--- src/rtl/connector_pkg.sv ---
// connector_pkg: width helpers and round-robin search shared by the stream mux.
package connector_pkg;
  function automatic int chw(input int n);
    return (n > 1) ? $clog2(n) : 1;
  endfunction
  function automatic int lvw(input int d);
    return $clog2(d) + 1;
  endfunction
  // Scanning from the far end down lets the nearest requester after ptr win.
  function automatic logic [3:0] rr_next(input logic [15:0] req, input logic [3:0] ptr, input int nch);
    logic [3:0] g;
    int idx;
    g = ptr;
    for (int k = 16; k >= 1; k--) begin
      idx = (int'(ptr) + k) % nch;
      if (k <= nch && req[idx[3:0]]) g = idx[3:0];
    end
    return g;
  endfunction
endpackage

--- src/rtl/connector_chan_fifo.sv ---
// connector_chan_fifo: per-channel FIFO with wrap-bit pointers and occupancy.
module connector_chan_fifo #(
  parameter int DATA_W = 8,
  parameter int DEPTH = 4,
  localparam int LVW = $clog2(DEPTH) + 1
) (
  input  logic              clk,
  input  logic              reset,
  input  logic              push,
  input  logic              pop,
  input  logic [DATA_W-1:0] din,
  output logic [DATA_W-1:0] dout,
  output logic              empty,
  output logic              full,
  output logic [LVW-1:0]    level
);
  logic [DATA_W-1:0] mem_q [DEPTH];
  logic [LVW-1:0] wr_q, wr_d, rd_q, rd_d;
  logic wr_en, rd_en;
  assign empty = wr_q == rd_q;
  assign full = (wr_q[LVW-2:0] == rd_q[LVW-2:0]) && (wr_q[LVW-1] != rd_q[LVW-1]);
  assign level = wr_q - rd_q;
  assign dout = mem_q[rd_q[LVW-2:0]];
  // A pop on the same edge frees a slot, so a full FIFO may still accept.
  assign wr_en = push && (!full || pop);
  assign rd_en = pop && !empty;
  always_comb begin
    wr_d = wr_en ? wr_q + LVW'(1) : wr_q;
    rd_d = rd_en ? rd_q + LVW'(1) : rd_q;
  end
  always_ff @(posedge clk or posedge reset)
    if (reset) begin
      wr_q <= '0;
      rd_q <= '0;
    end else begin
      wr_q <= wr_d;
      rd_q <= rd_d;
    end
  always_ff @(posedge clk)
    if (wr_en) mem_q[wr_q[LVW-2:0]] <= din;
endmodule

--- src/rtl/connector_stream_mux.sv ---
// connector_stream_mux: NCH buffered write channels merged round-robin onto one
// valid/ready stream tagged with the source channel.
module connector_stream_mux
  import connector_pkg::*;
#(
  parameter int NCH = 3,
  parameter int DATA_W = 8,
  parameter int DEPTH = 4,
  localparam int CHW = chw(NCH),
  localparam int LVW = lvw(DEPTH)
) (
  input  logic                clk,
  input  logic                reset,
  input  logic [NCH-1:0]      wen,
  input  logic [NCH*DATA_W-1:0] data,
  input  logic                freeze,
  input  logic                clear_ovf,
  output logic                out_valid,
  input  logic                out_ready,
  output logic [DATA_W-1:0]   out_data,
  output logic [CHW-1:0]      out_chan,
  output logic [NCH-1:0]      overflow,
  output logic [NCH*LVW-1:0]  level
);
  logic [DATA_W-1:0] dout [NCH];
  logic [NCH-1:0] empty, full, pop;
  logic [CHW-1:0] ptr_q, ptr_d, chan_q, chan_d, grant;
  logic [DATA_W-1:0] data_q, data_d;
  logic valid_q, valid_d, load_en, load;
  logic [NCH-1:0] ovf_q, ovf_d;
  for (genvar i = 0; i < NCH; i++) begin : g_ch
    connector_chan_fifo #(.DATA_W(DATA_W), .DEPTH(DEPTH)) u_fifo (
      .clk(clk), .reset(reset), .push(wen[i]), .pop(pop[i]),
      .din(data[i*DATA_W +: DATA_W]), .dout(dout[i]),
      .empty(empty[i]), .full(full[i]), .level(level[i*LVW +: LVW])
    );
    assign pop[i] = load && (grant == CHW'(i));
  end
  assign load_en = !freeze && (!valid_q || out_ready);
  assign load = load_en && !(&empty);
  assign grant = CHW'(rr_next(16'(~empty), 4'(ptr_q), NCH));
  // An idle register or a completed transfer under freeze drops valid.
  always_comb begin
    valid_d = load ? 1'b1 : (out_ready ? 1'b0 : valid_q);
    data_d = load ? dout[grant] : data_q;
    chan_d = load ? grant : chan_q;
    ptr_d = load ? grant : ptr_q;
    ovf_d = (clear_ovf ? '0 : ovf_q) | (wen & full & ~pop);
  end
  always_ff @(posedge clk or posedge reset)
    if (reset) begin
      valid_q <= 1'b0;
      data_q <= '0;
      chan_q <= '0;
      ptr_q <= CHW'(NCH - 1);
      ovf_q <= '0;
    end else begin
      valid_q <= valid_d;
      data_q <= data_d;
      chan_q <= chan_d;
      ptr_q <= ptr_d;
      ovf_q <= ovf_d;
    end
  assign out_valid = valid_q;
  assign out_data = data_q;
  assign out_chan = chan_q;
  assign overflow = ovf_q;
endmodule

--- config.mk ---
export PLATFORM = asap7
export DESIGN_NAME = connector_stream_mux
export DESIGN_NICKNAME = d
export VERILOG_FILES = /design/src/rtl/connector_pkg.sv /design/src/rtl/connector_chan_fifo.sv /design/src/rtl/connector_stream_mux.sv
export SDC_FILE = /design/constraint.sdc
export NUM_CORES = 1
export LEC_CHECK = 0
export ABC_AREA = 1
export BUFFER_PORTS_ARGS = -buffer_cell BUFx2_ASAP7_75t_R
export CAP_MARGIN = 20
export CORE_MARGIN = 1.2
export CORE_UTILIZATION = 56
export CORNER = WC
export DETAILED_ROUTE_END_ITERATION = 10
export PLACE_DENSITY = 0.79
export SKIP_CTS_REPAIR_TIMING = 1
export SLEW_MARGIN = 25
export SYNTH_ARGS = -nofsm -noshare
export SYNTH_HDL_FRONTEND = slang
export SYNTH_HIERARCHICAL = 1
export SYNTH_MINIMUM_KEEP_SIZE = 0
export SYNTH_SLANG_ARGS = --single-unit
--- constraint.sdc ---
# times in ps, capacitances in fF
create_clock -name clk -period 670 [get_ports clk]
set_input_delay 134 -clock clk [delete_from_list [all_inputs] [get_ports clk]]
set_output_delay 134 -clock clk [all_outputs]
set_load 10 [all_outputs]
* Word level (Yosys, flattened, before mapping)
Memories as Yosys holds them, arrays and structs flattened. Cells that the tools add are included.
Operators by class: add/sub/neg operators 12, div/mod/pow operators 3, order comparisons 4, eq/ne operators 11, mux-type cells 21, bitwise operators 6, reduce and logical (&&, ||, !) cells 30
Operators with widths (count):
- $mod A32 B3 Y32 const B | 3
- $add A3 B1 Y3 const B | 6
- $bmux W8 S2 | 1
- $mux W8 | 2
- $not A3 Y16 | 1
- $lt A4 B5 Y1 const B | 3
- $logic_and A1 B1 Y1 | 14
- $bmux W1 S4 | 3
- $mux W1 | 11
- $eq A3 B3 Y1 | 3
- $logic_not A1 Y1 | 9
- $sub A3 B3 Y3 | 3
- $add A2 B2 Y3 const B | 2
- $and A3 B3 Y3 | 2
- $eq A2 B2 Y1 | 3
- $mux W2 | 3
- $logic_or A1 B1 Y1 | 4
- $add A2 B1 Y3 const B | 1
- $ge A3 B3 Y1 const B | 1
- $mux W3 | 1
- $ne A1 B1 Y1 | 3
- $not A2 Y3 | 1
- $not A3 Y3 | 1
- $or A3 B3 Y3 | 1
- 5 further kinds | 5
Storage, ports and cells: flip-flop bits (word level) 34, RAM bits 96, input bits 32, output and inout bits 23, logic and storage cells 101, memories 3
Memories:
- g_ch[0].u_fifo.mem_q | words 4, width 8, rd ports 1, clocked after Yosys merged registers in 0, write ports 1, line connector_chan_fifo.sv:17 | logic [DATA_W-1:0] mem_q [DEPTH];
- g_ch[1].u_fifo.mem_q | words 4, width 8, rd ports 1, clocked after Yosys merged registers in 0, write ports 1, line connector_chan_fifo.sv:17
- g_ch[2].u_fifo.mem_q | words 4, width 8, rd ports 1, clocked after Yosys merged registers in 0, write ports 1, line connector_chan_fifo.sv:17

* Logic depth before layout (Yosys ltp)
Gate-level depths: netlist (run 1).
depth in word-level cells 13, depth in mapped cells 18

* By module
Netlist (run 1), hierarchy kept.
By module, submodules not included:
- connector_chan_fifo | instances 3, cells each 273, area an instance 37.281 um2
- connector_stream_mux | instances 1, cells each 141, area an instance 18.312 um2

* Least setup slack after synthesis (run 1)
No wires, ideal clock.
path type register to register, from reg g_ch[2].u_fifo.wr_q[0], to reg g_ch[0].u_fifo.wr_q[1], library setup time 37.4 ps, arrival 694.4 ps, setup slack -61.8 ps, cell stages (with the launch flop) 18, buffers on the path 4, path through DFFASRHQNx1 -> BUFx6f -> XOR2x2 -> NOR2x1 -> AND2x4 -> INVx1 -> AOI211x1 -> OAI21x1 -> NAND2x2 -> INVx3 -> AND3x2 -> BUFx6f -> INVx1 -> AOI21x1 -> BUFx10 -> BUFx12f -> OAI21x1 -> OAI21x1
On the way: word-level cells in the longest chain between the ends 11
RTL lines:
- start: declaration | line connector_chan_fifo.sv:18 | logic [LVW-1:0] wr_q, wr_d, rd_q, rd_d;
- start signal: assignment | line connector_chan_fifo.sv:36 | wr_q <= wr_d;
- $eq A3 B3 Y1 * | line connector_chan_fifo.sv:20 | assign empty = wr_q == rd_q;
- via empty[2] | line connector_stream_mux.sv:26 | logic [NCH-1:0] empty, full, pop;
- $not A3 Y16 | line connector_stream_mux.sv:41 | assign grant = CHW'(rr_next(16'(~empty), 4'(ptr_q), NCH));
- $bmux W1 S4 | line connector_pkg.sv:16 | if (k <= nch && req[idx[3:0]]) g = idx[3:0];
- $mux W1 (not written as such) | line connector_pkg.sv:16
- $mux W2 (3 in a row) | line connector_pkg.sv:16
- $logic_not A2 Y1 | line connector_stream_mux.sv:37 | assign pop[i] = load && (grant == CHW'(i));
- $logic_and A1 B1 Y1 * | line connector_stream_mux.sv:37
- via pop[0] | line connector_stream_mux.sv:26
- $logic_or A1 B1 Y1 * | line connector_chan_fifo.sv:25 | assign wr_en = push && (!full || pop);
- $logic_and A1 B1 Y1 * | line connector_chan_fifo.sv:25
- end signal: assignment | line connector_chan_fifo.sv:36
- end: declaration | line connector_chan_fifo.sv:18
Mark *: on every way through the listed nets, which the timed path passes. The rest lies on a longest branch. The select of a mux whose other input is x is not followed. A chain may end at the register's enable or synchronous reset.

* Final worst setup path (run 1)
from reg g_ch[1].u_fifo.wr_q[0], to reg g_ch[2].u_fifo.wr_q[1]
On the way: word-level cells in the longest chain between the ends 11
RTL lines (line):
- start: declaration | connector_chan_fifo.sv:18
- start signal: assignment | connector_chan_fifo.sv:36
- $eq A3 B3 Y1 * | connector_chan_fifo.sv:20
- via empty[1] | connector_stream_mux.sv:26
- $not A3 Y16 | connector_stream_mux.sv:41
- $bmux W1 S4 | connector_pkg.sv:16
- $mux W1 (not written as such) | connector_pkg.sv:16
- $mux W2 (3 in a row) | connector_pkg.sv:16
- $eq A2 B2 Y1 | connector_stream_mux.sv:37
- $logic_and A1 B1 Y1 * | connector_stream_mux.sv:37
- via pop[2] | connector_stream_mux.sv:26
- $logic_or A1 B1 Y1 * | connector_chan_fifo.sv:25
- $logic_and A1 B1 Y1 * | connector_chan_fifo.sv:25
Marks and branches as above.

==> results of run 1 <==
## layer usage
layer | track usage [%] | part of all wire (%) | vias up
M1 | - | - | 3094
M2 | 21.6 | 40 | 4245
M3 | 16.6 | 49 | 298
M4 | 2.34 | 8.5 | 40
M5 | 1.80 | 1.9 | 0
M6 | 0 | 0 | 0
M7 | 0 | 0 | -
## sequential cells by signal, indices dropped and copies added (netlist names)
register,cells
overflow,3
out_chan,1
g_ch.u_fifo/rd_q,9
out_valid,1
ptr_q,2
g_ch.u_fifo/wr_q,9
g_ch.u_fifo/mem_q,96
out_data,8
## final timing paths
| check | startpoint | end | slack [ps] | cells past startpoint |
|---|---|---|---|---|
| worst max-delay path | g_ch[1].u_fifo/wr_q[0] | g_ch[2].u_fifo/wr_q[1] | 33 | 13 |
| worst min-delay path | clear_ovf | overflow[1] | 27 | 2 |
| worst max register to register | g_ch[1].u_fifo/wr_q[0] | g_ch[2].u_fifo/wr_q[1] | 33 | 13 |
| worst min register to register | overflow[2] | overflow[2] | 83 | 1 |
| max in group asynchronous | reset | ptr_q[1] | 483 | 2 |
| min in group asynchronous | reset | g_ch[1].u_fifo/rd_q[1] | 44 | 2 |
## stage by stage
stage | worst slack, ps | utilization [%] | TNS [ps] | instances
floorplan | -42.8 | - | -1220 | 989
global placement | 54.6 | 58.9 | 0 | 1109
detailed placement | 49.7 | 58.9 | 0 | 1109
CTS | 10.6 | 61.6 | 0 | 1141
global route | 9.13 | 61.6 | 0 | 1141
finish | 33.2 | 61.6 | 0 | 1141
## layout make-up
class	instances	share of cell area [%]
multi-input combinational	591	53.0
tap	110	2.31
tie	33	1.04
timing repair buffer	84	4.72
inverter	162	5.35
clock buffer	27	4.16
sequential	129	29.2
clock inverter	5	0.263
## critical path: stages, from the launching register on
cell and delay (ps):
DFFASRHQNx1 98, XOR2x2 61, NOR2x1 31, AND2x4 44, NAND3x1 19, NAND2x1 27, NOR2x1 19, OAI21x1 48
AND2x4 53, INVx1 24, AOI21x1 23, BUFx6f 69, OAI21x1 41, OAI21x1 18
## synth_stat cells (all sizes together)
cell,n
NAND2,144
AND3,11
DFFASRHQN,33
TIEHI,4
OAI22,3
BUF,74
XNOR2,12
INV,162
FA,3
NOR3,8
OR2,2
AO21,100
AND2,14
NOR2,33
OR3,1
DFFHQN,96
XOR2,16
NAND3,101
OAI21,125
AOI21,17
AOI211,1
## where the power goes
part           total, uW  switching [uW]  internal (uW)
clock                218            74.4            144
sequential           382            49.2            333
combinational       1000             640            364
## logic make-up (layout without fill, tap and decap cells)
group                      after synthesis  count (layout)
DFF                                    129             129
xor gates and xnor gates                28              28
and+or+nand+nor                        314             314
buffers and inverters                  236             278
AOI/OAI and AO/OA                      246             246
adders and majority gates                3               3
other                                    4              33
==> impl_results.html, run 1 <==
<table>
<tr><th>Metric</th><th>Value</th></tr>
<tr><th colspan="2">Floorplan</th></tr>
<tr><td>Initial core utilization</td><td>about 58%</td></tr>
<tr><td>Floorplan row count</td><td>55</td></tr>
<tr><td>Die ar.</td><td>311 sq um</td></tr>
<tr><td>Core region area</td><td>about 230 sq um</td></tr>
<tr><td>I/O pin count</td><td>55</td></tr>
<tr><td>Y dimension of the die</td><td>between 15 and 20 um</td></tr>
<tr><td>Horizontal die dimension</td><td>approximately 18 um</td></tr>
<tr><th colspan="2">Cells and area</th></tr>
<tr><td>Fraction of layout instances using a drive strength above 1</td><td>between 20 and 30%</td></tr>
<tr><td>Total area of multi-input combinational cells</td><td>73.6 sq um</td></tr>
<tr><td>Layout overhead on the synthesized area</td><td>6.65%</td></tr>
<tr><td>Most used cells in the layout excluding fill and tap cells</td><td>INVx1 (152), OAI21x1 (125), NAND3x1 (99), AO21x1 (99), DFFHQNx1 (96)</td></tr>
<tr><td>Most common cell after layout, fill and taps aside</td><td>INVx1</td></tr>
<tr><td>Finished Cell Area</td><td>roughly 140 sq um</td></tr>
<tr><td>Nets@finish</td><td>about 1100</td></tr>
<tr><td>Number of diodes</td><td>0</td></tr>
<tr><td>Fillers</td><td>around 1100</td></tr>
<tr><td>Combined flip-flop and latch cell area</td><td>between 40 and 50 sq um</td></tr>
<tr><th colspan="2">Synth</th></tr>
<tr><td>Cell Area, Synth</td><td>~130 sq um</td></tr>
<tr><td>Synthesized-area fraction occupied by xor and xnor cells</td><td>between 3 and 4%</td></tr>
<tr><td>Share of the synthesized area in the top cell type</td><td>between 20 and 25%</td></tr>
<tr><td>Compound-cell area share of the yosys netlist</td><td>between 10% and 20%</td></tr>
<tr><td>Cell type contributing the most total cell area after synthesis</td><td>DFFHQNx1</td></tr>
<tr><td>Count of cell types in the netlist</td><td>36</td></tr>
<tr><td>Fraction of the mapped netlist area in simple logic gates</td><td>around a third</td></tr>
<tr><td>Combinational family with the most area after synthesis</td><td>simple AND/OR/NAND/NOR gates</td></tr>
<tr><td>Synth Area per Inst</td><td>0.136 sq um</td></tr>
<tr><td>Synthesized instance count</td><td>960</td></tr>
<tr><td>Sequential share of the synthesized area</td><td>approximately 31%</td></tr>
<tr><td>Synthesized-area fraction occupied by adder cells</td><td>less than 1%</td></tr>
<tr><td>Post-synthesis register bit count</td><td>between 100 and 150</td></tr>
<tr><td>Count of warnings emitted by yosys</td><td>35</td></tr>
<tr><td>Synth top area cells</td><td>DFFHQNx1 (22%), NAND3x1 (12%), OAI21x1 (11%)</td></tr>
<tr><th colspan="2">Routing</th></tr>
<tr><td>First-iteration detailed-routing DRC count</td><td>about 150</td></tr>
<tr><td>Remaining number of nets flagged by the antenna check after routing</td><td>0</td></tr>
<tr><td>Routed wire length per instance</td><td>between 1.5 and 2 um</td></tr>
<tr><td>DRC</td><td>0</td></tr>
<tr><td>Routed length on M2</td><td>849 um</td></tr>
<tr><td>Router iterations before antenna repair</td><td>3</td></tr>
<tr><td>M4 Wirelength</td><td>about 180 um</td></tr>
<tr><td>Vias per cell</td><td>approximately 6.7</td></tr>
<tr><td>Routed Wire Length</td><td>between 2 and 2.5 mm</td></tr>
<tr><td>M3 Routed Length</td><td>1.04 mm</td></tr>
<tr><td>Vias</td><td>7677</td></tr>
<tr><th colspan="2">Timing</th></tr>
<tr><td>Final hold slack</td><td>around 27 ps</td></tr>
<tr><td>Maximum clock rate</td><td>roughly 1600 MHz</td></tr>
<tr><td>Final Slew Violations</td><td>0</td></tr>
<tr><td>Relative max-transition margin</td><td>35.8%</td></tr>
<tr><td>Final setup violation count</td><td>0</td></tr>
<tr><td>Transition time of the tightest slew-check pin</td><td>between 200 and 250 ps</td></tr>
<tr><td>Worst clock skew</td><td>a little under 9 ps</td></tr>
<tr><td>Final Hold Viols</td><td>0</td></tr>
<tr><td>Final clock period utilization by the worst path</td><td>between 90 and 100%</td></tr>
<tr><td>Unrepaired setup endpoints after global routing</td><td>no</td></tr>
<tr><td>Final Critical Period</td><td>~640 ps</td></tr>
<tr><th colspan="2">Global route</th></tr>
<tr><td>Global route overflow</td><td>0</td></tr>
<tr><td>Global router's overall resource usage</td><td>8.66%</td></tr>
<tr><td>Maximum number of pins on one net before global-route repair</td><td>38</td></tr>
<tr><td>First-pass GRT wire length</td><td>roughly 3.5 mm</td></tr>
<tr><td>Via count of the first global-routing pass</td><td>between 7000 and 8000</td></tr>
<tr><th colspan="2">CTS</th></tr>
<tr><td>Register clock-pin slew on the reported worst setup and hold paths</td><td>about 23 ps</td></tr>
<tr><td>Largest buffer count on any clock path</td><td>2</td></tr>
<tr><td>CTS tree</td><td>done</td></tr>
<tr><td>Root cell of the clock tree</td><td>BUFx4</td></tr>
<tr><td>Htree depth</td><td>4</td></tr>
<tr><td>Insertion delay of the later-clocked pin in the worst-skew pair</td><td>approximately 120 ps</td></tr>
<tr><td>Clock Sinks</td><td>129</td></tr>
<tr><td>Total CTS buffers</td><td>17</td></tr>
<tr><th colspan="2">Worst setup path</th></tr>
<tr><td>Startpoint type of the worst setup path</td><td>flop</td></tr>
<tr><td>Crit path required time</td><td>755 ps</td></tr>
<tr><td>Kind of end point of the critical path</td><td>flop</td></tr>
<tr><td>Largest fanout on the critical path</td><td>37</td></tr>
<tr><td>Endpoint arrival time on the critical path</td><td>722 ps</td></tr>
<tr><td>Crit path kind</td><td>reg2reg</td></tr>
<tr><th colspan="2">Pwr</th></tr>
<tr><td>Pwr Total</td><td>approximately 1600 uW</td></tr>
<tr><td>Maximum vdd drop</td><td>8.08 mV</td></tr>
<tr><td>Power per cell area</td><td>around 12000 nW/um^2</td></tr>
<tr><td>Cell leakage power</td><td>1.33 uW</td></tr>
<tr><th colspan="2">Placed design</th></tr>
<tr><td>Placed inst area</td><td>133 sq um</td></tr>
<tr><td>Last weighted congestion value of the routability-driven placer</td><td>0.547</td></tr>
<tr><td>Final HPWL from detailed placement</td><td>between 1.5 and 2 mm</td></tr>
<tr><td>Total of buffers placed on input and output ports</td><td>54</td></tr>
<tr><th colspan="2">Hold path</th></tr>
<tr><td>Path category of the worst min-delay check</td><td>in2reg</td></tr>
<tr><th colspan="2">Run status</th></tr>
<tr><td>Status</td><td>finished, final reports clean</td></tr>
<tr><th colspan="2">Run</th></tr>
<tr><td>Number of maximum-capacitance constraint violations</td><td>0</td></tr>
</table>
(Power assumes the default switching activity.)
==> inputs of run 2 (changes only) <==
- CTS_CLUSTER_SIZE: unset -> 8
- RECOVER_POWER: unset -> 100
==> run 2 against run 1 <==
Combinational power is essentially flat. Highest routed layer unchanged. Worst hold slack gained 0.061 ps. First-iteration DRC count shrank 2.0%. Critical path type unchanged. Cell area shrank 0.16%. Clock skew is essentially flat. Setup slack lost 11 ps. Die area is the same. Critical endpoint is now g_ch[0].u_fifo/mem_q[0][6]. Largest power group unchanged. Final cell count is the same. Register-to-register slack lost 11 ps.
==> impl_results.html, run 2 (synthesis results as in run 1) <==
<table>
<tr><th>Metric</th><th>Value</th></tr>
<tr><th colspan="2">Routing</th></tr>
<tr><td>First-iteration detailed-routing DRC count</td><td>between 100 and 150</td></tr>
<tr><td>Routed Wire Length</td><td>2.11 mm</td></tr>
<tr><td>DRC</td><td>0</td></tr>
<tr><td>Routed wire length per instance</td><td>1.85 um</td></tr>
<tr><td>Router iterations before antenna repair</td><td>3</td></tr>
<tr><td>Vias</td><td>7667</td></tr>
<tr><td>Remaining number of nets flagged by the antenna check after routing</td><td>0</td></tr>
<tr><td>Vias per cell</td><td>about 6.7</td></tr>
<tr><th colspan="2">Pwr</th></tr>
<tr><td>Cell leakage power</td><td>approximately 1.3 uW</td></tr>
<tr><td>Maximum vdd drop</td><td>8.08 mV</td></tr>
<tr><td>Power per cell area</td><td>between 10000 and 15000 nW/um^2</td></tr>
<tr><td>Pwr Total</td><td>1600 uW</td></tr>
<tr><th colspan="2">Worst setup path</th></tr>
<tr><td>Kind of end point of the critical path</td><td>flop</td></tr>
<tr><td>Startpoint type of the worst setup path</td><td>flop</td></tr>
<tr><td>CP delay by family, top</td><td>simple AND/OR/NAND/NOR gates</td></tr>
<tr><td>Max incr delay on CP</td><td>about 100 ps</td></tr>
<tr><td>Buffer and inverter count on the worst path</td><td>3</td></tr>
<tr><td>Worst-path cell with the longest stage delay</td><td>DFFASRHQNx1</td></tr>
<tr><td>Crit path kind</td><td>reg2reg</td></tr>
<tr><td>List of cells traversed by the critical path</td><td>XOR2x2 &gt; NOR2x1 &gt; AND2x2 &gt; NAND3x1 &gt; NAND2x1 &gt; NOR2x1 &gt; OAI21x1 &gt; INVx6 &gt; AND3x1 &gt; INVx3 &gt; AOI21x1 &gt; BUFx6f &gt; NAND3x1 &gt; NAND2x2</td></tr>
<tr><td>Crit path required time</td><td>768 ps</td></tr>
<tr><td>Endpoint arrival time on the critical path</td><td>between 700 and 800 ps</td></tr>
<tr><td>Largest fanout on the critical path</td><td>31</td></tr>
<tr><th colspan="2">Global route</th></tr>
<tr><td>Global route overflow</td><td>0</td></tr>
<tr><td>First-pass GRT wire length</td><td>between 3 and 4 mm</td></tr>
<tr><td>Global router's overall resource usage</td><td>8.66%</td></tr>
<tr><td>Maximum number of pins on one net before global-route repair</td><td>38</td></tr>
<tr><td>Via count of the first global-routing pass</td><td>about 7200</td></tr>
<tr><th colspan="2">CTS</th></tr>
<tr><td>CTS tree</td><td>done</td></tr>
<tr><td>Clock Sinks</td><td>roughly 130</td></tr>
<tr><td>Register clock-pin slew on the reported worst setup and hold paths</td><td>24 ps</td></tr>
<tr><td>Insertion delay of the later-clocked pin in the worst-skew pair</td><td>~120 ps</td></tr>
<tr><td>Htree depth</td><td>4</td></tr>
<tr><td>Largest buffer count on any clock path</td><td>2</td></tr>
<tr><td>Root cell of the clock tree</td><td>BUFx4</td></tr>
<tr><td>Total CTS buffers</td><td>17</td></tr>
<tr><th colspan="2">Cells and area</th></tr>
<tr><td>Most common cell after layout, fill and taps aside</td><td>INVx1</td></tr>
<tr><td>Most used cells in the layout excluding fill and tap cells</td><td>INVx1 (152), OAI21x1 (125), NAND3x1 (99), AO21x1 (99), DFFHQNx1 (96)</td></tr>
<tr><td>Number of diodes</td><td>0</td></tr>
<tr><td>Fraction of layout instances using a drive strength above 1</td><td>between 20% and 30%</td></tr>
<tr><td>Fillers</td><td>1129</td></tr>
<tr><td>Largest register FFs</td><td>between 90 and 100</td></tr>
<tr><td>Layout overhead on the synthesized area</td><td>6.49%</td></tr>
<tr><td>Nets@finish</td><td>~1100</td></tr>
<tr><td>Finished Cell Area</td><td>139 sq um</td></tr>
<tr><th colspan="2">Timing</th></tr>
<tr><td>Relative max-transition margin</td><td>35.8%</td></tr>
<tr><td>Worst clock skew</td><td>just under 9 ps</td></tr>
<tr><td>Final Critical Period</td><td>~650 ps</td></tr>
<tr><td>Final hold slack</td><td>27.3 ps</td></tr>
<tr><td>Final Slew Violations</td><td>0</td></tr>
<tr><td>Final setup violation count</td><td>0</td></tr>
<tr><td>Final clock period utilization by the worst path</td><td>96.6%</td></tr>
<tr><td>Total Neg Setup Slack</td><td>0 ps</td></tr>
<tr><td>Final Hold Viols</td><td>0</td></tr>
<tr><td>Unrepaired setup endpoints after global routing</td><td>no</td></tr>
<tr><td>Least setup slack across all paths after layout</td><td>between 20 and 25 ps</td></tr>
<tr><td>Transition time of the tightest slew-check pin</td><td>around 200 ps</td></tr>
<tr><td>Maximum clock rate</td><td>~1500 MHz</td></tr>
<tr><th colspan="2">Floorplan</th></tr>
<tr><td>I/O pin count</td><td>55</td></tr>
<tr><td>Die ar.</td><td>311 sq um</td></tr>
<tr><td>Initial core utilization</td><td>57.8%</td></tr>
<tr><td>Y dimension of the die</td><td>around 18 um</td></tr>
<tr><td>Core region area</td><td>225 sq um</td></tr>
<tr><td>Floorplan row count</td><td>55</td></tr>
<tr><td>Horizontal die dimension</td><td>17.6 um</td></tr>
<tr><th colspan="2">Placed design</th></tr>
<tr><td>Final HPWL from detailed placement</td><td>1.54 mm</td></tr>
<tr><td>Total of buffers placed on input and output ports</td><td>between 50 and 60</td></tr>
<tr><td>Last weighted congestion value of the routability-driven placer</td><td>~0.55</td></tr>
<tr><td>Post-Place Setup Slack</td><td>~50 ps</td></tr>
<tr><td>Placed inst area</td><td>approximately 130 sq um</td></tr>
<tr><th colspan="2">Run status</th></tr>
<tr><td>Status</td><td>finished, final reports clean</td></tr>
<tr><th colspan="2">Hold path</th></tr>
<tr><td>Path category of the worst min-delay check</td><td>in2reg</td></tr>
<tr><th colspan="2">Run</th></tr>
<tr><td>Number of maximum-capacitance constraint violations</td><td>0</td></tr>
</table>
-- run 2: changes by cell type in the layout (fill, tap and decap cells not counted) --
cell,before,now
AND2x2,8,11
AND2x4,6,3
AND3x1,10,11
AND3x2,1,0
BUFx3,3,4
BUFx5,2,1
-- run 2: worst paths after layout --
kind	end	cells past startpoint	start	slack (ps)
max in group asynchronous	ptr_q[1]	2	reset	483
hold reg to reg	overflow[2]	1	overflow[2]	83
min in group asynchronous	g_ch[1].u_fifo/rd_q[1]	2	reset	45
hold / removal	overflow[1]	2	clear_ovf	27
setup / recovery	g_ch[0].u_fifo/mem_q[0][6]	14	g_ch[0].u_fifo/wr_q[0]	23
setup reg to reg	g_ch[0].u_fifo/mem_q[0][6]	14	g_ch[0].u_fifo/wr_q[0]	23
-- run 2: cell type report --
type | count | area, sq um | share of cell area, %
clock inverter | 5 | 0.365 | 0.263
inverter | 162 | 7.42 | 5.35
clock buffer | 27 | 5.77 | 4.17
multi-input combinational | 591 | 73.4 | 52.9
sequential | 129 | 40.5 | 29.2
timing repair buffer | 84 | 6.52 | 4.70
tie | 33 | 1.44 | 1.04
tap | 110 | 3.21 | 2.31
-- run 2: layer usage --
metal,up-vias,routed length (um),part of all wire (%),GRT usage [%]
M2,4234,851,40,21.6
M7,-,0,0,0
M1,3094,-,-,-
M3,299,1040,49,16.6
M4,40,179,8.5,2.34
M6,0,0,0,0
M5,0,40,1.9,1.80
-- run 2: power breakdown --
group	internal [uW]	switching, uW
logic	362	639
clock network	144	74.4
registers	333	49.2
total	839	763
-- run 2: stage by stage --
stage | util (%) | cells
CTS | 61.6 | 1141
floorplan | - | 989
global placement | 58.9 | 1109
global route | 61.5 | 1141
detailed placement | 58.9 | 1109
finish | 61.5 | 1141
-- run 2: worst reg2reg max path: stages, from the launching register on --
cell and delay, ps:
DFFASRHQNx1 98, XOR2x2 72, NOR2x1 27, AND2x2 48, NAND3x1 35, NAND2x1 19, NOR2x1 18, OAI21x1 36
INVx6 18, AND3x1 58, INVx3 20, AOI21x1 26, BUFx6f 73, NAND3x1 51, NAND2x2 22
==> inputs of run 3 (changes only) <==
==> constraint.sdc (replaced) <==
# times in ps, capacitances in fF
create_clock -name clk -period 670 [get_ports clk]
set_input_delay 33.5 -clock clk [delete_from_list [all_inputs] [get_ports clk]]
set_output_delay 33.5 -clock clk [all_outputs]
set_load 10 [all_outputs]
==> run 3 against run 2 <==
Non-clock buffer count is 73 higher. First-iteration DRC count is 3.4% higher. Routed wire length is 3.2% higher. Sequential share of layout area is 1.1 points lower. Combinational power hardly changed. Critical path type unchanged. Largest cell class unchanged. Largest power group unchanged.
==> impl_results.html, run 3 (synthesis results as in run 1) <==
<table>
<tr><th>Metric</th><th>Value</th></tr>
<tr><th colspan="2">Cells and area</th></tr>
<tr><td>Largest register FFs</td><td>between 90 and 100</td></tr>
<tr><td>Number of diodes</td><td>0</td></tr>
<tr><td>Fraction of layout instances using a drive strength above 1</td><td>32.2%</td></tr>
<tr><td>Combined flip-flop and latch cell area</td><td>roughly 41 sq um</td></tr>
<tr><td>Nets@finish</td><td>1126</td></tr>
<tr><td>Fillers</td><td>1119</td></tr>
<tr><td>Total area of multi-input combinational cells</td><td>about 73 sq um</td></tr>
<tr><td>Post-route core utilization</td><td>a little under two thirds</td></tr>
<tr><td>Layout overhead on the synthesized area</td><td>10.6%</td></tr>
<tr><td>Most used cells in the layout excluding fill and tap cells</td><td>INVx1 (150), BUFx2 (148), OAI21x1 (125)</td></tr>
<tr><td>Most common cell after layout, fill and taps aside</td><td>INVx1</td></tr>
<tr><th colspan="2">Pwr</th></tr>
<tr><td>Cell leakage power</td><td>1.40 uW</td></tr>
<tr><td>Internal power component</td><td>roughly 840 uW</td></tr>
<tr><td>Net switching fraction of the power</td><td>between 40% and 50%</td></tr>
<tr><td>Net switching power</td><td>around 770 uW</td></tr>
<tr><td>Power per cell area</td><td>roughly 11000 nW/um^2</td></tr>
<tr><td>Sequential power share</td><td>23.8%</td></tr>
<tr><td>Maximum vdd drop</td><td>between 6 and 7 mV</td></tr>
<tr><td>Gate power share</td><td>63.1%</td></tr>
<tr><td>Clock network fraction of total power</td><td>roughly an eighth</td></tr>
<tr><th colspan="2">Timing</th></tr>
<tr><td>Maximum clock rate</td><td>1550 MHz</td></tr>
<tr><td>Transition time of the tightest slew-check pin</td><td>between 200 and 250 ps</td></tr>
<tr><td>Relative max-transition margin</td><td>between 30% and 40%</td></tr>
<tr><td>Final setup violation count</td><td>0</td></tr>
<tr><td>Final Critical Period</td><td>around 650 ps</td></tr>
<tr><td>Total Neg Setup Slack</td><td>0 ps</td></tr>
<tr><td>Final Slew Violations</td><td>0</td></tr>
<tr><td>Final Hold Viols</td><td>0</td></tr>
<tr><td>Unrepaired setup endpoints after global routing</td><td>no</td></tr>
<tr><td>Worst clock skew</td><td>11.9 ps</td></tr>
<tr><td>Final clock period utilization by the worst path</td><td>between 90% and 100%</td></tr>
<tr><th colspan="2">Hold path</th></tr>
<tr><td>Hold path cells</td><td>5</td></tr>
<tr><td>Destination of the worst hold path</td><td>g_ch[0].u_fifo/mem_q[2][0]</td></tr>
<tr><td>Hold path startpoint</td><td>data[0]</td></tr>
<tr><td>Path category of the worst min-delay check</td><td>in2reg</td></tr>
<tr><th colspan="2">Routing</th></tr>
<tr><td>Vias</td><td>slightly below 8000</td></tr>
<tr><td>Remaining number of nets flagged by the antenna check after routing</td><td>0</td></tr>
<tr><td>Routed wire length per instance</td><td>1.79 um</td></tr>
<tr><td>DRC</td><td>0</td></tr>
<tr><td>Vias per cell</td><td>approximately 6.5</td></tr>
<tr><td>M3 Routed Length</td><td>1.11 mm</td></tr>
<tr><td>Router iterations before antenna repair</td><td>4</td></tr>
<tr><td>Routed length on M2</td><td>around 840 um</td></tr>
<tr><td>M4 Wirelength</td><td>184 um</td></tr>
<tr><td>First-iteration detailed-routing DRC count</td><td>150</td></tr>
<tr><td>Routed Wire Length</td><td>~2.2 mm</td></tr>
<tr><th colspan="2">Placed design</th></tr>
<tr><td>Final HPWL from detailed placement</td><td>approximately 1.6 mm</td></tr>
<tr><td>Total of buffers placed on input and output ports</td><td>between 50 and 60</td></tr>
<tr><td>Last weighted congestion value of the routability-driven placer</td><td>~0.53</td></tr>
<tr><th colspan="2">Global route</th></tr>
<tr><td>Global route overflow</td><td>0</td></tr>
<tr><td>First-pass GRT wire length</td><td>3.45 mm</td></tr>
<tr><td>Via count of the first global-routing pass</td><td>a little over 7000</td></tr>
<tr><td>M4 demand-to-capacity share in global routing</td><td>about 2.1%</td></tr>
<tr><td>M2 GRT Util</td><td>21.2%</td></tr>
<tr><td>M3 GRT Util</td><td>~17%</td></tr>
<tr><td>Global router's overall resource usage</td><td>8.59%</td></tr>
<tr><td>Maximum number of pins on one net before global-route repair</td><td>38</td></tr>
<tr><td>Gr busiest metal</td><td>M2</td></tr>
<tr><th colspan="2">Floorplan</th></tr>
<tr><td>Core region area</td><td>between 200 and 250 sq um</td></tr>
<tr><td>I/O pin count</td><td>55</td></tr>
<tr><td>Y dimension of the die</td><td>approximately 18 um</td></tr>
<tr><td>Floorplan row count</td><td>55</td></tr>
<tr><td>Die ar.</td><td>between 300 and 400 sq um</td></tr>
<tr><td>Horizontal die dimension</td><td>between 15 and 20 um</td></tr>
<tr><td>Initial core utilization</td><td>57.8%</td></tr>
<tr><th colspan="2">Worst setup path</th></tr>
<tr><td>Reg2Reg Setup Slack</td><td>~23 ps</td></tr>
<tr><td>Largest fanout on the critical path</td><td>37</td></tr>
<tr><td>CP delay by family, top</td><td>simple AND/OR/NAND/NOR gates</td></tr>
<tr><td>Worst-path cell with the longest stage delay</td><td>DFFASRHQNx1</td></tr>
<tr><td>Crit path required time</td><td>approximately 760 ps</td></tr>
<tr><td>Reg2Reg Capture Point</td><td>g_ch[2].u_fifo/wr_q[1]</td></tr>
<tr><td>Startpoint type of the worst setup path</td><td>flop</td></tr>
<tr><td>Endpoint arrival time on the critical path</td><td>734 ps</td></tr>
<tr><td>List of cells traversed by the critical path</td><td>XOR2x2 &gt; NOR2x1 &gt; AND2x4 &gt; NAND3x1 &gt; NAND2x1 &gt; NOR2x1 &gt; OAI21x1 &gt; AND2x4 &gt; INVx1 &gt; AOI21x1 &gt; BUFx6f &gt; OAI21x1 &gt; OAI21x1</td></tr>
<tr><td>Worst path most repeated cell</td><td>OAI21x1</td></tr>
<tr><td>Kind of end point of the critical path</td><td>flop</td></tr>
<tr><td>Buffer and inverter count on the worst path</td><td>2</td></tr>
<tr><td>FF-to-FF Start</td><td>g_ch[1].u_fifo/rd_q[0]</td></tr>
<tr><td>R2r worst-path depth</td><td>13</td></tr>
<tr><td>Max incr delay on CP</td><td>99 ps</td></tr>
<tr><td>Crit path kind</td><td>reg2reg</td></tr>
<tr><th colspan="2">CTS</th></tr>
<tr><td>Largest buffer count on any clock path</td><td>2</td></tr>
<tr><td>Htree depth</td><td>4</td></tr>
<tr><td>Insertion delay of the later-clocked pin in the worst-skew pair</td><td>127 ps</td></tr>
<tr><td>Clock Sinks</td><td>around 130</td></tr>
<tr><td>Register clock-pin slew on the reported worst setup and hold paths</td><td>roughly 23 ps</td></tr>
<tr><td>Total CTS buffers</td><td>17</td></tr>
<tr><td>CTS tree</td><td>done</td></tr>
<tr><td>Root cell of the clock tree</td><td>BUFx4</td></tr>
<tr><th colspan="2">Run status</th></tr>
<tr><td>Status</td><td>finished, final reports clean</td></tr>
<tr><th colspan="2">Run</th></tr>
<tr><td>Number of maximum-capacitance constraint violations</td><td>0</td></tr>
</table>
[run 3: area by class of cell]
class                      count  share of cell area, %
multi-input combinational    591                   51.1
sequential                   129                   28.1
timing repair buffer         157                   8.28
inverter                     162                   5.19
clock buffer                  23                   3.60
tap                          110                   2.23
tie                           33                   1.00
clock inverter                 9                  0.517
[run 3: how the worst max path moves through the flow]
| stage | from | to | depth (start not counted) |
|---|---|---|---|
| 4_1_cts | g_ch[0].u_fifo/rd_q[0] | level[2] | 6 |
| 5_1_grt | g_ch[2].u_fifo/wr_q[0] | g_ch[1].u_fifo/wr_q[1] | 13 |
| 2_1_floorplan | g_ch[2].u_fifo/wr_q[0] | g_ch[0].u_fifo/wr_q[1] | 17 |
| 6_report | g_ch[1].u_fifo/rd_q[0] | g_ch[2].u_fifo/wr_q[1] | 13 |
| 3_5_place_dp | g_ch[2].u_fifo/wr_q[0] | g_ch[0].u_fifo/mem_q[1][6] | 14 |
| 3_3_place_gp | g_ch[2].u_fifo/wr_q[0] | g_ch[0].u_fifo/mem_q[1][6] | 14 |
[run 3: worst reg2reg max path, delay by kind of cell (launching register included)]
family / cells / stage delay, ps
buf+inv: 2 / 95
simple gates: 6 / 200
xor+xnor: 1 / 60
compound gates: 4 / 156
flops: 1 / 99
[run 3: metal layers]
metal	vias to the layer above	share of wire (%)
M7	-	0
M3	335	51
M1	3238	-
M4	35	8.5
M6	0	0
M2	4325	39
M5	0	1.8
[run 3: power groups by stage]
stage               sequential, uW  combinational (uW)  clock (uW)
CTS                            384                1010         211
detailed placement             390                1010           0
global route                   389                1060         217
global placement               388                1000           0
floorplan                      382                 951           0
finish                         383                1020         210
[run 3: through the flow]
step           cells  worst slack [ps]  area, sq um  total power, uW  hold WS, ps
3_5_place_dp    1109              22.3          133             1400         59.0
3_3_place_gp    1109              31.4          133             1390         57.3
4_1_cts         1141              5.96          139             1610        -75.0
6_report        1214              23.1          144             1610         5.64
2_1_floorplan    989             -42.8          132             1330         23.1
5_1_grt         1214              1.58          144             1670         6.48
